==> config.mk <==
export PLATFORM = ihp-sg13g2
export DESIGN_NAME = i2s_tx_serializer
export DESIGN_NICKNAME = d
export VERILOG_FILES = /design/src/rtl/i2s_tx_serializer.sv
export SDC_FILE = /design/constraint.sdc
export NUM_CORES = 1
export LEC_CHECK = 0
export ABC_AREA = 1
export BUFFER_PORTS_ARGS = -buffer_cell sg13g2_buf_2
export CELL_PAD_IN_SITES_DETAIL_PLACEMENT = 2
export CELL_PAD_IN_SITES_GLOBAL_PLACEMENT = 2
export CORE_ASPECT_RATIO = 0.7
export CORE_MARGIN = 30
export CORE_UTILIZATION = 38
export DETAILED_ROUTE_END_ITERATION = 12
export GPL_TIMING_DRIVEN = 0
export HOLD_SLACK_MARGIN = 0.15
export PLACE_DENSITY_LB_ADDON = 0.1
export SYNTH_ARGS = -nofsm -noshare
export SYNTH_HDL_FRONTEND = slang
export SYNTH_SLANG_ARGS = --single-unit
==> constraint.sdc <==
create_clock -name clk -period 2.2 [get_ports clk]
set_clock_uncertainty 0.05 [all_clocks]
set_input_delay 0.22 -clock clk [delete_from_list [all_inputs] [get_ports clk]]
set_output_delay 0.22 -clock clk [all_outputs]
set_load 0.01 [all_outputs]
==> src/rtl/i2s_tx_serializer.sv <==
`default_nettype none
// ============================================================================
// Module   : i2s_tx_serializer
// Purpose  : Philips I2S transmitter fed one word per slot from an upstream
//            buffer. Optional macro I2S_TX_MONO_DUP_EN sends one word per frame.
// Revision : 1.0 - initial release
// ============================================================================
module i2s_tx_serializer #(
    parameter int WIDTH     = 24,
    parameter int SLOT_BITS = 32,
    parameter int CLK_DIV   = 2
) (
    input  logic             clk,
    input  logic             rst_n,
    input  logic [WIDTH-1:0] data_in,
    input  logic             data_avail,
    output logic             data_req,
    output logic             bclk,
    output logic             lrclk,
    output logic             sdata,
    output logic             underrun,
    output logic [15:0]      underrun_cnt
);

    localparam int DIV_W = (CLK_DIV > 1) ? $clog2(CLK_DIV) : 1;
    localparam int BIT_W = $clog2(SLOT_BITS);
    localparam logic [DIV_W-1:0] c_DIV_LAST = DIV_W'(CLK_DIV - 1);
    localparam logic [BIT_W-1:0] c_BIT_LAST = BIT_W'(SLOT_BITS - 1);

    typedef enum logic [1:0] {
        S_IDLE    = 2'd0,
        S_REQ     = 2'd1,
        S_WAIT    = 2'd2,
        S_CAPTURE = 2'd3
    } state_t;

    state_t           r_state;
    logic [DIV_W-1:0] r_div_cnt;
    logic [BIT_W-1:0] r_bit_cnt;
    logic             r_bclk;
    logic             r_lrclk;
    logic             r_sdata;
    logic [WIDTH-1:0] r_shift;
    logic [WIDTH-1:0] r_hold;
    logic             r_data_req;
    logic             r_underrun;
    logic [15:0]      r_underrun_cnt;

    logic w_div_wrap;
    logic w_fall_tick;
    logic w_slot_wrap;
    logic w_fetch_start;

    assign w_div_wrap  = (r_div_cnt == c_DIV_LAST);
    assign w_fall_tick = w_div_wrap & r_bclk;
    assign w_slot_wrap = w_fall_tick & (r_bit_cnt == c_BIT_LAST);

`ifdef I2S_TX_MONO_DUP_EN
    // Fetch only when the right slot ends; hold_reg then feeds both channels.
    assign w_fetch_start = w_slot_wrap & r_lrclk;
`else
    assign w_fetch_start = w_slot_wrap;
`endif

    always_ff @(posedge clk or negedge rst_n) begin
        if (!rst_n) begin
            r_div_cnt <= '0;
            r_bit_cnt <= '0;
            r_bclk    <= 1'b0;
            r_lrclk   <= 1'b0;
            r_sdata   <= 1'b0;
            r_shift   <= '0;
        end else begin
            r_div_cnt <= w_div_wrap ? '0 : r_div_cnt + 1'b1;
            if (w_div_wrap) begin
                r_bclk <= ~r_bclk;
            end
            if (w_fall_tick) begin
                // Old MSB goes out before the reload, giving the one-BCLK delay.
                r_sdata <= r_shift[WIDTH-1];
                if (r_bit_cnt == c_BIT_LAST) begin
                    r_bit_cnt <= '0;
                    r_lrclk   <= ~r_lrclk;
                    r_shift   <= r_hold;
                end else begin
                    r_bit_cnt <= r_bit_cnt + 1'b1;
                    r_shift   <= {r_shift[WIDTH-2:0], 1'b0};
                end
            end
        end
    end

    always_ff @(posedge clk or negedge rst_n) begin
        if (!rst_n) begin
            r_state        <= S_IDLE;
            r_hold         <= '0;
            r_data_req     <= 1'b0;
            r_underrun     <= 1'b0;
            r_underrun_cnt <= '0;
        end else begin
            r_data_req <= 1'b0;
            r_underrun <= 1'b0;
            case (r_state)
                S_IDLE: begin
                    if (w_fetch_start) begin
                        r_state <= S_REQ;
                    end
                end
                S_REQ: begin
                    if (data_avail) begin
                        r_data_req <= 1'b1;
                        r_state    <= S_WAIT;
                    end else begin
                        r_hold     <= '0;
                        r_underrun <= 1'b1;
                        if (r_underrun_cnt != 16'hFFFF) begin
                            r_underrun_cnt <= r_underrun_cnt + 16'd1;
                        end
                        r_state <= S_IDLE;
                    end
                end
                S_WAIT: begin
                    r_state <= S_CAPTURE;
                end
                S_CAPTURE: begin
                    r_hold  <= data_in;
                    r_state <= S_IDLE;
                end
                default: begin
                    r_state <= S_IDLE;
                end
            endcase
        end
    end

    assign data_req     = r_data_req;
    assign bclk         = r_bclk;
    assign lrclk        = r_lrclk;
    assign sdata        = r_sdata;
    assign underrun     = r_underrun;
    assign underrun_cnt = r_underrun_cnt;

endmodule
`default_nettype wire

# == Word-level counts from Yosys, hierarchy flattened ==
# Cells that the tools add are included.
# word_totals
output_inout_bits,21
in_bits,27
reg_bits,77
# classes
n_eq_ne,7
mux,12
n_reduce_logical,5
bitwise,5
add_sub_neg,3
# op_table
operator,count
$mux 24,2
$pmux 24 s2,1
$add 16x1->16 const B,1
$ne 16x16->1 const B,1
$pmux 2 s4,1
$add 5x1->5 const B,1
$eq 5x5->1 const B,1
$mux 1,5
$mux 5,1
$eq 2x2->1 const B,2
$mux 2,2
$ne 2x2->1 const B,2
$reduce_and 2->1,2
$not 1->1,3
$reduce_and 3->1,1
$and 1x1->1,2
$eq 2x1->1 const B,1
$logic_not 2->1,1
$reduce_bool 2->1,1
$add 1x1->1 const B,1

# == Logic depth before layout (Yosys ltp) ==
# Gate-level depths: netlist of run 1.
# depth
depth_word,4
ltp_mapped,11
mapped_depth_nobuf,10

# == Worst setup path after synthesis of run 1 ==
# No wires, ideal clock.
# synth_timing
path_type,register to register
startpoint,"register r_underrun_cnt[0], in the netlist underrun_cnt[0]"
endpoint,"register r_underrun_cnt[12], in the netlist underrun_cnt[12]"
required_ns,2.030
setup_ns,0.120
path_buffers,1
path_slack_ns,0.410
path_stages_with_launch,12
arrival_ns,1.620
cell_sequence,dfrbpq_1 > nand2_2 > nor3_2 > nand4_1 > nor3_2 > nand3_1 > nor3_2 > nand3_1 > nand2_2 > buf_8 > nand2_2 > nand2_1
# synth_between
elab_chain_cells,2
word_cells_on_any_way,3
# synth_rtl
element,line_no,rtl
"start, declared",47,logic [15:0] r_underrun_cnt;
"start signal, assigned",117,r_underrun_cnt <= r_underrun_cnt + 16'd1;
"parallel branches: the longest is 2 deep, another holds $add 16x1->16",--,
# Parallel ways; which one is timed is not known.
# A chain may end at the register's enable or synchronous reset.

# == Worst setup path in the final report of run 1 ==
# layout_timing
startpoint,"register r_underrun_cnt[1], in the netlist underrun_cnt[1]"
endpoint,"register r_underrun_cnt[12], in the netlist underrun_cnt[12]"
# Same word-level chain as after synthesis.

==> metrics, run 1 <==
status=complete, but fails checks; failing checks=max-fanout violations; Max-slew headroom=75.3%; ant diodes=0; Via-to-Cell Ratio=5.53; sequential area share after synthesis=59.9%; HPWL after DPL=10500 µm; Syn. warnings=1; Psw=505 µW; Final WS setup=157 ps; CTS Sinks=77; post-DR wirelength/cell=27.3 µm; drt pass-1 iters=4; DRC violations left=0; total negative setup slack=0 ps; area delta synth->final=30.3%; Tot Pwr=3.54 mW; Max Slew Vio Count=0; max-cap violations=0; max-fanout violation count=1; peak supply drop=6.47 mV; post-synthesis cell area=0.00630 mm²; Comb power frac=2.5%; Chip Height=168 µm; multi-input logic area=0.00202 mm²; Worst Path Arrival=2160 ps; Final setup viols=0; Reg clk slew, reported paths=30 ps; num tapcells=0; max frequency=0.490 GHz; GR Util All Layers=5.54%; routed wire length=14000 µm; final core utilization=50.5%; number of global-route vias before repair=3399; detailed-route via count=2840; I/O pin cnt=48; Hold Path Class=input pin to async pin; Final min period=2040 ps; Final Non-Filler Cells=514; crit end category=flop; register area=0.00377 mm²; initial antenna violation count=0; worst hold slack=207 ps; Root Buffer=buf_8; clock buffer depth=2; CP Launch Type=flop; core area=0.0163 mm²; DP Worst Slack=-358 ps; Die X=214 µm; critical path class=flop to flop; crit path from=underrun_cnt[1]; Least-Margin Pin Slew=620 ps; leak pwr=547 nW; first-iteration detailed-routing DRC count=130; crit-path max FO=8; row count=28; syn nets=408; average size of a mapped cell=16.5 µm²; GR Overflow Total=0; Sequential Power Share=53.7%; number of synthesized register bits=77; post-route cell area=0.00820 mm²; first-pass GRT wire length=22500 µm; crit share post-route=92.8%; Synth cell types=20; pin count of the biggest net entering global routing=17; Starting Density=38.7%; share of layout cells above drive strength 1=16.3%; placed instance area=0.00693 mm²; Routed Antenna Nets=0; dpl cells=457; CTS tree=built; nets=540; later-pin clock latency in the skew report=300 ps; Cells after Synth=381; clock share of power=43.8%; required time worst endpoint=2320 ps; Sw Ratio=14.3%; Inserted Clock Buffers=17; Internal Power=3.03 mW; FF-to-FF Start=underrun_cnt[1]; GPL Wtd Cong=0.482; Die ar.=0.0359 mm²; IO buf count=47; Fin. Hold Viols=0; ratio of total power to cell area=431 mW/mm²; fill cell count=1024; htree depth=4
## worst paths after layout
kind,endpoint,slack (ps),cells past startpoint
max reg2reg,underrun_cnt[12],160,13
max,underrun_cnt[12],160,13
min reg2reg,r_div_cnt,220,1
min,r_shift[21],210,2
max in group asynchronous,r_shift[22],1360,4
min in group clk,r_div_cnt,220,1
## worst max-delay path, stage by stage, from the launching register on
cell	delay (ps)
dfrbpq_1	220
nand2_2	110
nor3_2	210
nand4_1	200
nor3_2	180
nand3_1	180
nor3_2	150
nand3_1	120
buf_1	100
nand2_2	70
buf_8	100
buf_4	130
nand2_2	60
nand2_1	40
## final cells by class
class	count	area share (%)
Clock inverter	3	0.199
Sequential cell	77	46.0
Timing Repair Buffer	113	13.9
Multi-Input combinational cell	221	24.7
Inverter	66	4.38
Buffer	17	1.72
Clock buffer	17	9.13
## logic make-up (layout without fill, tap and decap cells)
kind of cell    count (synthesis)  in the layout  share of synthesized area (%)
simple gates                  127            127                           16.8
buf+inv                        83            216                           7.95
compound gates                 81             81                           12.3
flops                          77             77                           59.9
xor+xnor                       13             13                           3.00
## metal layers
| metal | GRT usage, % | share of wire [%] | wire [µm] | vias up |
|---|---|---|---|---|
| Metal2 | 13.1 | 55 | 7730 | 1285 |
| Metal4 | 0 | 0.10 | 14 | 2 |
| Metal5 | 0 | 0.014 | 2 | - |
| Metal1 | - | - | - | 1545 |
| Metal3 | 9.39 | 45 | 6270 | 8 |
## power groups by stage
stage          Combinational (mW)  Sequential [mW]  Clock [mW]
5_1_grt                    0.0969             1.90        1.63
4_1_cts                    0.0877             1.90        1.58
3_3_place_gp               0.0517             1.92           0
2_1_floorplan              0.0150             1.91           0
3_5_place_dp               0.0601             1.92           0
6_report                   0.0871             1.90        1.55
## Yosys cell counts
cell	count	area share (%)
a21oi_1	28	4.0
a22oi_1	23	4.0
and3_1	1	0.20
buf_1	15	1.7
buf_2	1	0.14
buf_8	1	0.37
dfrbpq_1	77	60
inv_1	66	5.7
nand2_1	75	8.6
nand2_2	12	2.1
nand2b_1	2	0.29
nand3_1	18	2.6
nand4_1	1	0.17
nor2_1	4	0.46
nor2b_1	8	1.2
nor3_1	3	0.43
nor3_2	3	0.78
o21ai_1	30	4.3
xnor2_1	7	1.6
xor2_1	6	1.4
## placed cells by master, fill, tap and decap left out
master         instances
dfrbpq_1              76
nand2_1               75
inv_1                 69
buf_1                 54
buf_2                 49
o21ai_1               30
a21oi_1               28
dlygate4sd3_1         25
a22oi_1               23
nand3_1               18
buf_16                16
nand2_2               12
nor2b_1                8
xnor2_1                7
xor2_1                 6
nor2_1                 4
nor3_1                 3
nor3_2                 3
nand2b_1               2
buf_8                  2
nand4_1                1
and3_1                 1
buf_4                  1
dfrbpq_2               1
## timing repair
action	CTS	global route
gates cloned	0	0
gates resized for setup	1	3
hold buffers	25	0
setup endpoints to repair	13	10
setup buffers	4	8
pin swaps	4	7
hold endpoints to repair	26	0
## registers in the layout, indices dropped and copies added (netlist names), 2 cells and up
name	count
r_state	2
underrun_cnt	16
r_hold	24
r_bit_cnt	5
r_shift	24
No activity file was read; power rests on OpenSTA's default activity.
==> inputs of run 2 (changes only) <==
--- a/config.mk
+++ b/config.mk
@@ -9,11 +9,10 @@
 export BUFFER_PORTS_ARGS = -buffer_cell sg13g2_buf_2
 export CELL_PAD_IN_SITES_DETAIL_PLACEMENT = 2
 export CELL_PAD_IN_SITES_GLOBAL_PLACEMENT = 2
-export CORE_ASPECT_RATIO = 0.7
+export CORE_ASPECT_RATIO = 1.1
 export CORE_MARGIN = 30
 export CORE_UTILIZATION = 38
 export DETAILED_ROUTE_END_ITERATION = 12
-export GPL_TIMING_DRIVEN = 0
 export HOLD_SLACK_MARGIN = 0.15
 export PLACE_DENSITY_LB_ADDON = 0.1
 export SYNTH_ARGS = -nofsm -noshare
==> constraint.sdc (replaced) <==
create_clock -name clk -period 2.2 [get_ports clk]
set_clock_uncertainty 0.05 [all_clocks]
set_input_delay 0.33 -clock clk [delete_from_list [all_inputs] [get_ports clk]]
set_output_delay 0.33 -clock clk [all_outputs]
set_load 0.01 [all_outputs]
==> metrics, run 2 (same netlist as run 1, synthesis figures left out) <==
fill cell count=1057 (+3.2%); drt pass-1 iters=4 (unchanged); R2R cell count=11 (-2); clock share of power=31.5% (-12 points); required time worst endpoint=2360 ps (+40 ps); Sequential Power Share=65.5% (+12 points); htree depth=4 (unchanged); crit share post-route=88.9% (-3.9 points); nets=524 (-3.0%); Inserted Clock Buffers=17 (unchanged); Psw=410 µW (-19%); total negative setup slack=0 ps (unchanged); final core utilization=47.6% (-2.9 points); FF-to-FF setup slack=240 ps (+90 ps); crit end category=flop; I/O pin cnt=48 (unchanged); multi-input logic area=0.00202 mm² (unchanged); number of global-route vias before repair=3148 (-7.4%); core area=0.0162 mm² (-0.39%); failing checks=max-fanout violations; Die X=183 µm (-15%); post-DR wirelength/cell=25.9 µm (-5.1%); critical path class=flop to flop; ratio of total power to cell area=376 mW/mm² (-13%); max-fanout violation count=1 (unchanged); CP Launch Type=flop; clock buffer depth=2 (unchanged); CTS tree=built; most common cell after layout, fill and taps aside=dfrbpq_1; Max-slew headroom=89.7% (+14 points); worst flop-to-flop path endpoint=underrun_cnt[10]; Die ar.=0.0356 mm² (-0.64%); Internal Power=2.49 mW (-18%); Worst path max stage delay=240 ps (+20 ps); Fin. Hold Viols=0 (unchanged); FF-to-FF Start=underrun_cnt[0]; Hold Path Class=input pin to async pin; Final min period=1960 ps (-85.6 ps); Root Buffer=buf_4; Max Slew Vio Count=0 (unchanged); row count=35 (+25%); max frequency=0.511 GHz (+4.4%); status=complete, but fails checks; Starting Density=38.9% (+0.15 points); ant diodes=0 (unchanged); unrepaired setup endpoints after global routing=no; initial antenna violation count=0 (unchanged); GR Overflow Total=0 (unchanged); first-pass GRT wire length=20700 µm (-8.1%); first-iteration detailed-routing DRC count=108 (-17%); max-cap violations=0 (unchanged); area delta synth->final=22.4%; routed wire length=12900 µm (-8.0%); later-pin clock latency in the skew report=330 ps (+30 ps); Reg clk slew, reported paths=30 ps (about the same); CP cell instances=nand2_2 -> nor3_2 -> nand4_1 -> nor3_2 -> nand3_1 -> nor3_2 -> nand3_1 -> buf_1 -> buf_1 -> nand3_1 -> nand2_1; Chip Height=195 µm (+16%); leak pwr=559 nW (+2.2%); Comb power frac=3.0% (+0.5 points); share of layout cells above drive strength 1=16.3% (-0.077 points); Least-Margin Pin Slew=257 ps (-363 ps); GR Util All Layers=5.06% (-0.48 points); Routed Antenna Nets=0 (unchanged); DRC violations left=0 (unchanged); pin count of the biggest net entering global routing=17 (unchanged); Sw Ratio=14.1% (-0.15 points); peak supply drop=5.60 mV (-13%); crit-path max FO=8 (unchanged); HPWL after DPL=9760 µm (-7.4%); GPL Wtd Cong=0.493 (+2.3%); register area=0.00377 mm² (about the same); Worst Path Arrival=2120 ps (-40 ps); CP delay by family, top=simple AND/OR/NAND/NOR gates; num tapcells=0 (unchanged); slowest cell on the critical path=nand4_1; detailed-route via count=2780 (-2.1%); Via-to-Cell Ratio=5.58 (+1.0%); CTS Sinks=77 (unchanged); IO buf count=47 (unchanged); Buffers & Inverters on Critical Path=2 (-1); Final setup viols=0 (unchanged); most frequent cells in the layout=77 x dfrbpq_1, 75 x nand2_1, 69 x inv_1, 49 x buf_2, 40 x buf_1
run 2: cell types whose count changed in the layout (fill, tap and decap cells not counted), sizes merged:
cell	change
buf	-16
run 2: worst reg2reg max path, stage delays in order, from the launching register on:
cell,delay [ps]
dfrbpq_1,230
nand2_2,100
nor3_2,180
nand4_1,240
nor3_2,180
nand3_1,170
nor3_2,110
nand3_1,130
buf_1,150
buf_1,170
nand3_1,70
nand2_1,50
run 2: worst max-delay path by stage:
stage,from,slack [ps],depth (start not counted),endpoint
final,underrun_cnt[0],240,11,underrun_cnt[10]
after detailed placement,underrun_cnt[0],260,11,underrun_cnt[8]
after CTS,underrun_cnt[0],230,11,underrun_cnt[10]
after global routing,underrun_cnt[0],50,11,underrun_cnt[10]
after floorplan,underrun_cnt[0],410,11,underrun_cnt[12]
after global placement,underrun_cnt[0],340,11,underrun_cnt[4]
run 2: what timing repair did:
item,4_1_cts,5_1_grt
resized for setup,0,0
endpoints found under the hold margin,25,0
hold buffers,25,0
setup buffers,0,0
run 2: stage by stage:
step / cell area (µm²) / hold slack (ps) / std cells / worst slack, ps / total power, mW
6_report: 7710 / 185 / 498 / 243 / 2.90
4_1_cts: 7710 / 179 / 498 / 227 / 2.92
5_1_grt: 7710 / 161 / 498 / 53.1 / 2.98
2_1_floorplan: 6300 / 198 / 381 / 410 / 1.93
3_5_place_dp: 6890 / 216 / 453 / 256 / 1.98
3_3_place_gp: 6890 / 207 / 453 / 343 / 1.97
run 2: area by class of cell:
type	count	share of cell area [%]
multi-input combinational	221	26.3
clock buffer	17	5.09
clock inverter	3	0.212
timing repair buffer	114	14.8
sequential	77	49.0
inverter	66	4.66
run 2: metal layers:
layer / track usage [%] / wire length, µm
Metal5: 0 / 0
Metal4: 0 / 70
Metal3: 7.45 / 5180
Metal2: 13.4 / 7640
run 2: power by group through the flow:
stage	logic, mW	clock network, mW	registers (mW)
2_1_floorplan	0.0150	0	1.91
3_3_place_gp	0.0579	0	1.92
3_5_place_dp	0.0603	0	1.92
4_1_cts	0.0874	0.935	1.90
5_1_grt	0.0967	0.989	1.90
6_report	0.0867	0.914	1.90
==> inputs of run 3 (changes only) <==
--- a/config.mk
+++ b/config.mk
@@ -14,7 +14,7 @@
 export CORE_UTILIZATION = 38
 export DETAILED_ROUTE_END_ITERATION = 12
 export HOLD_SLACK_MARGIN = 0.15
-export PLACE_DENSITY_LB_ADDON = 0.1
+export PLACE_DENSITY = 0.86
 export SYNTH_ARGS = -nofsm -noshare
 export SYNTH_HDL_FRONTEND = slang
 export SYNTH_SLANG_ARGS = --single-unit
==> metrics, run 3 (same netlist as run 1, synthesis figures left out) <==
ratio of total power to cell area=377 mW/mm² (+0.22%); post-DR wirelength/cell=28.7 µm (+11%); core area=0.0162 mm² (unchanged); leak pwr=564 nW (+0.88%); status=complete, but fails checks; Reg clk slew, reported paths=30 ps (about the same); first-iteration detailed-routing DRC count=123 (+14%); share of layout cells above drive strength 1=16.0% (-0.27 points); CTS Sinks=77 (unchanged); num tapcells=0 (unchanged); routed wire length=14300 µm (+11%); htree depth=4 (unchanged); Least-Margin Pin Slew=429 ps (+172 ps); DRC violations left=0 (unchanged); I/O pin cnt=48 (unchanged); crit end category=flop; crit-path max FO=8 (unchanged); nets=526 (+0.38%); Psw=421 µW (+2.8%); placed instance area=0.00687 mm² (-0.24%); pin count of the biggest net entering global routing=17 (unchanged); Final min period=2040 ps (+81.4 ps); Fin. Hold Viols=0 (unchanged); Chip Height=195 µm (unchanged); worst hold slack=182 ps (-2.78 ps); total negative setup slack=0 ps (unchanged); Die X=183 µm (unchanged); row count=35 (unchanged); Via-to-Cell Ratio=5.86 (+4.9%); critical path class=flop to flop; Max-slew headroom=82.9% (-6.8 points); peak supply drop=9.65 mV (+72%); HPWL after DPL=10100 µm (+4.0%); initial antenna violation count=0 (unchanged); GR Overflow Total=0 (unchanged); Routed Antenna Nets=0 (unchanged); GR Util All Layers=5.55% (+0.49 points); Comb power frac=3.0% (about the same); Root Buffer=buf_4; Sequential Power Share=65.2% (-0.3 points); Final setup viols=0 (unchanged); most common cell after layout, fill and taps aside=dfrbpq_1; first-pass GRT wire length=22500 µm (+8.8%); Inserted Clock Buffers=17 (unchanged); Hold Path Class=input pin to async pin; unrepaired setup endpoints after global routing=no; clock buffer depth=2 (unchanged); post-route cell area=0.00772 mm² (+0.16%); clock share of power=31.8% (+0.3 points); drt pass-1 iters=4 (unchanged); most frequent cells in the layout=77 x dfrbpq_1, 75 x nand2_1, 69 x inv_1, 48 x buf_2, 43 x buf_1; Starting Density=38.9% (unchanged); later-pin clock latency in the skew report=340 ps (about the same); Die ar.=0.0356 mm² (unchanged); Max Slew Vio Count=0 (unchanged); Worst Path Arrival=2200 ps (+80 ps); detailed-route via count=2929 (+5.4%); Internal Power=2.49 mW (about the same); GPL Wtd Cong=0.503 (+2.0%); number of global-route vias before repair=3292 (+4.6%); Sw Ratio=14.5% (+0.33 points); IO buf count=47 (unchanged); crit share post-route=92.7% (+3.7 points); area delta synth->final=22.6%; CTS tree=built; ant diodes=0 (unchanged); max-fanout violation count=1 (unchanged); required time worst endpoint=2360 ps (about the same); max frequency=0.491 GHz (-4.0%); max-cap violations=0 (unchanged); failing checks=max-fanout violations; CP Launch Type=flop
[run 3: changes by cell type in the layout (fill, tap and decap cells not counted), sizes merged]
cell / previous run / this run
buf: 106 / 108
[run 3: worst max-delay path, cell delays in order (launching register included)]
cell and delay (ps):
dfrbpq_1 240, nand2_2 90, nor3_2 150, nand4_1 250
nor3_2 190, nand3_1 220, nor3_2 120, nand3_1 130
buf_1 150, buf_1 180, nand3_1 70, nand2_1 70
[run 3: timing repair]
action / CTS / global route
setup buffers: 0 / 4
hold buffers: 25 / 0
gates resized for setup: 0 / 0
hold endpoints to repair: 25 / 0
endpoints found under the setup margin: 0 / 8
[run 3: through the flow]
stage | setup slack, ps | utilization [%] | total power [mW] | instances
after global routing | 4.25 | 47.7 | 2.99 | 500
final | 162 | 47.7 | 2.91 | 500
after detailed placement | 177 | 42.4 | 1.97 | 451
after global placement | 327 | 42.4 | 1.97 | 451
after CTS | 121 | 47.5 | 2.92 | 496
after floorplan | 410 | - | 1.93 | 381
[run 3: final timing paths]
path | end | start | slack, ps | depth (start not counted)
max in group asynchronous | r_hold[11] | rst_n | 1240 | 4
min | r_hold[6] | rst_n | 180 | 1
max | underrun_cnt[5] | underrun_cnt[0] | 160 | 11
min reg2reg | r_div_cnt | r_div_cnt | 220 | 1
min in group clk | r_div_cnt | r_div_cnt | 220 | 1
max reg2reg | underrun_cnt[5] | underrun_cnt[0] | 160 | 11
[run 3: layer usage]
layer   share of wire, %  up-vias  wire (µm)  global-route usage, %
Metal1                 -     1521          -                      -
Metal2                61     1378       8730                   15.2
Metal3                38       30       5430                   7.66
Metal4               1.3        0        186                  0.135
Metal5                 0        -          0                      0
[run 3: power groups by stage]
stage	Clock [mW]	Combinational [mW]	Sequential, mW
6_report	0.925	0.0874	1.90
3_5_place_dp	0	0.0592	1.92
5_1_grt	0.992	0.0970	1.90
2_1_floorplan	0	0.0150	1.91
4_1_cts	0.935	0.0862	1.90
3_3_place_gp	0	0.0558	1.92
[run 3: cell type report]
| cell class | instances | area [µm²] |
|---|---|---|
| clock buffer | 17 | 392 |
| clock inverter | 3 | 16.3 |
| fill | 1036 | 8480 |
| inverter | 66 | 359 |
| multi-input combinational | 221 | 2020 |
| sequential | 77 | 3770 |
| timing repair buffer | 116 | 1160 |
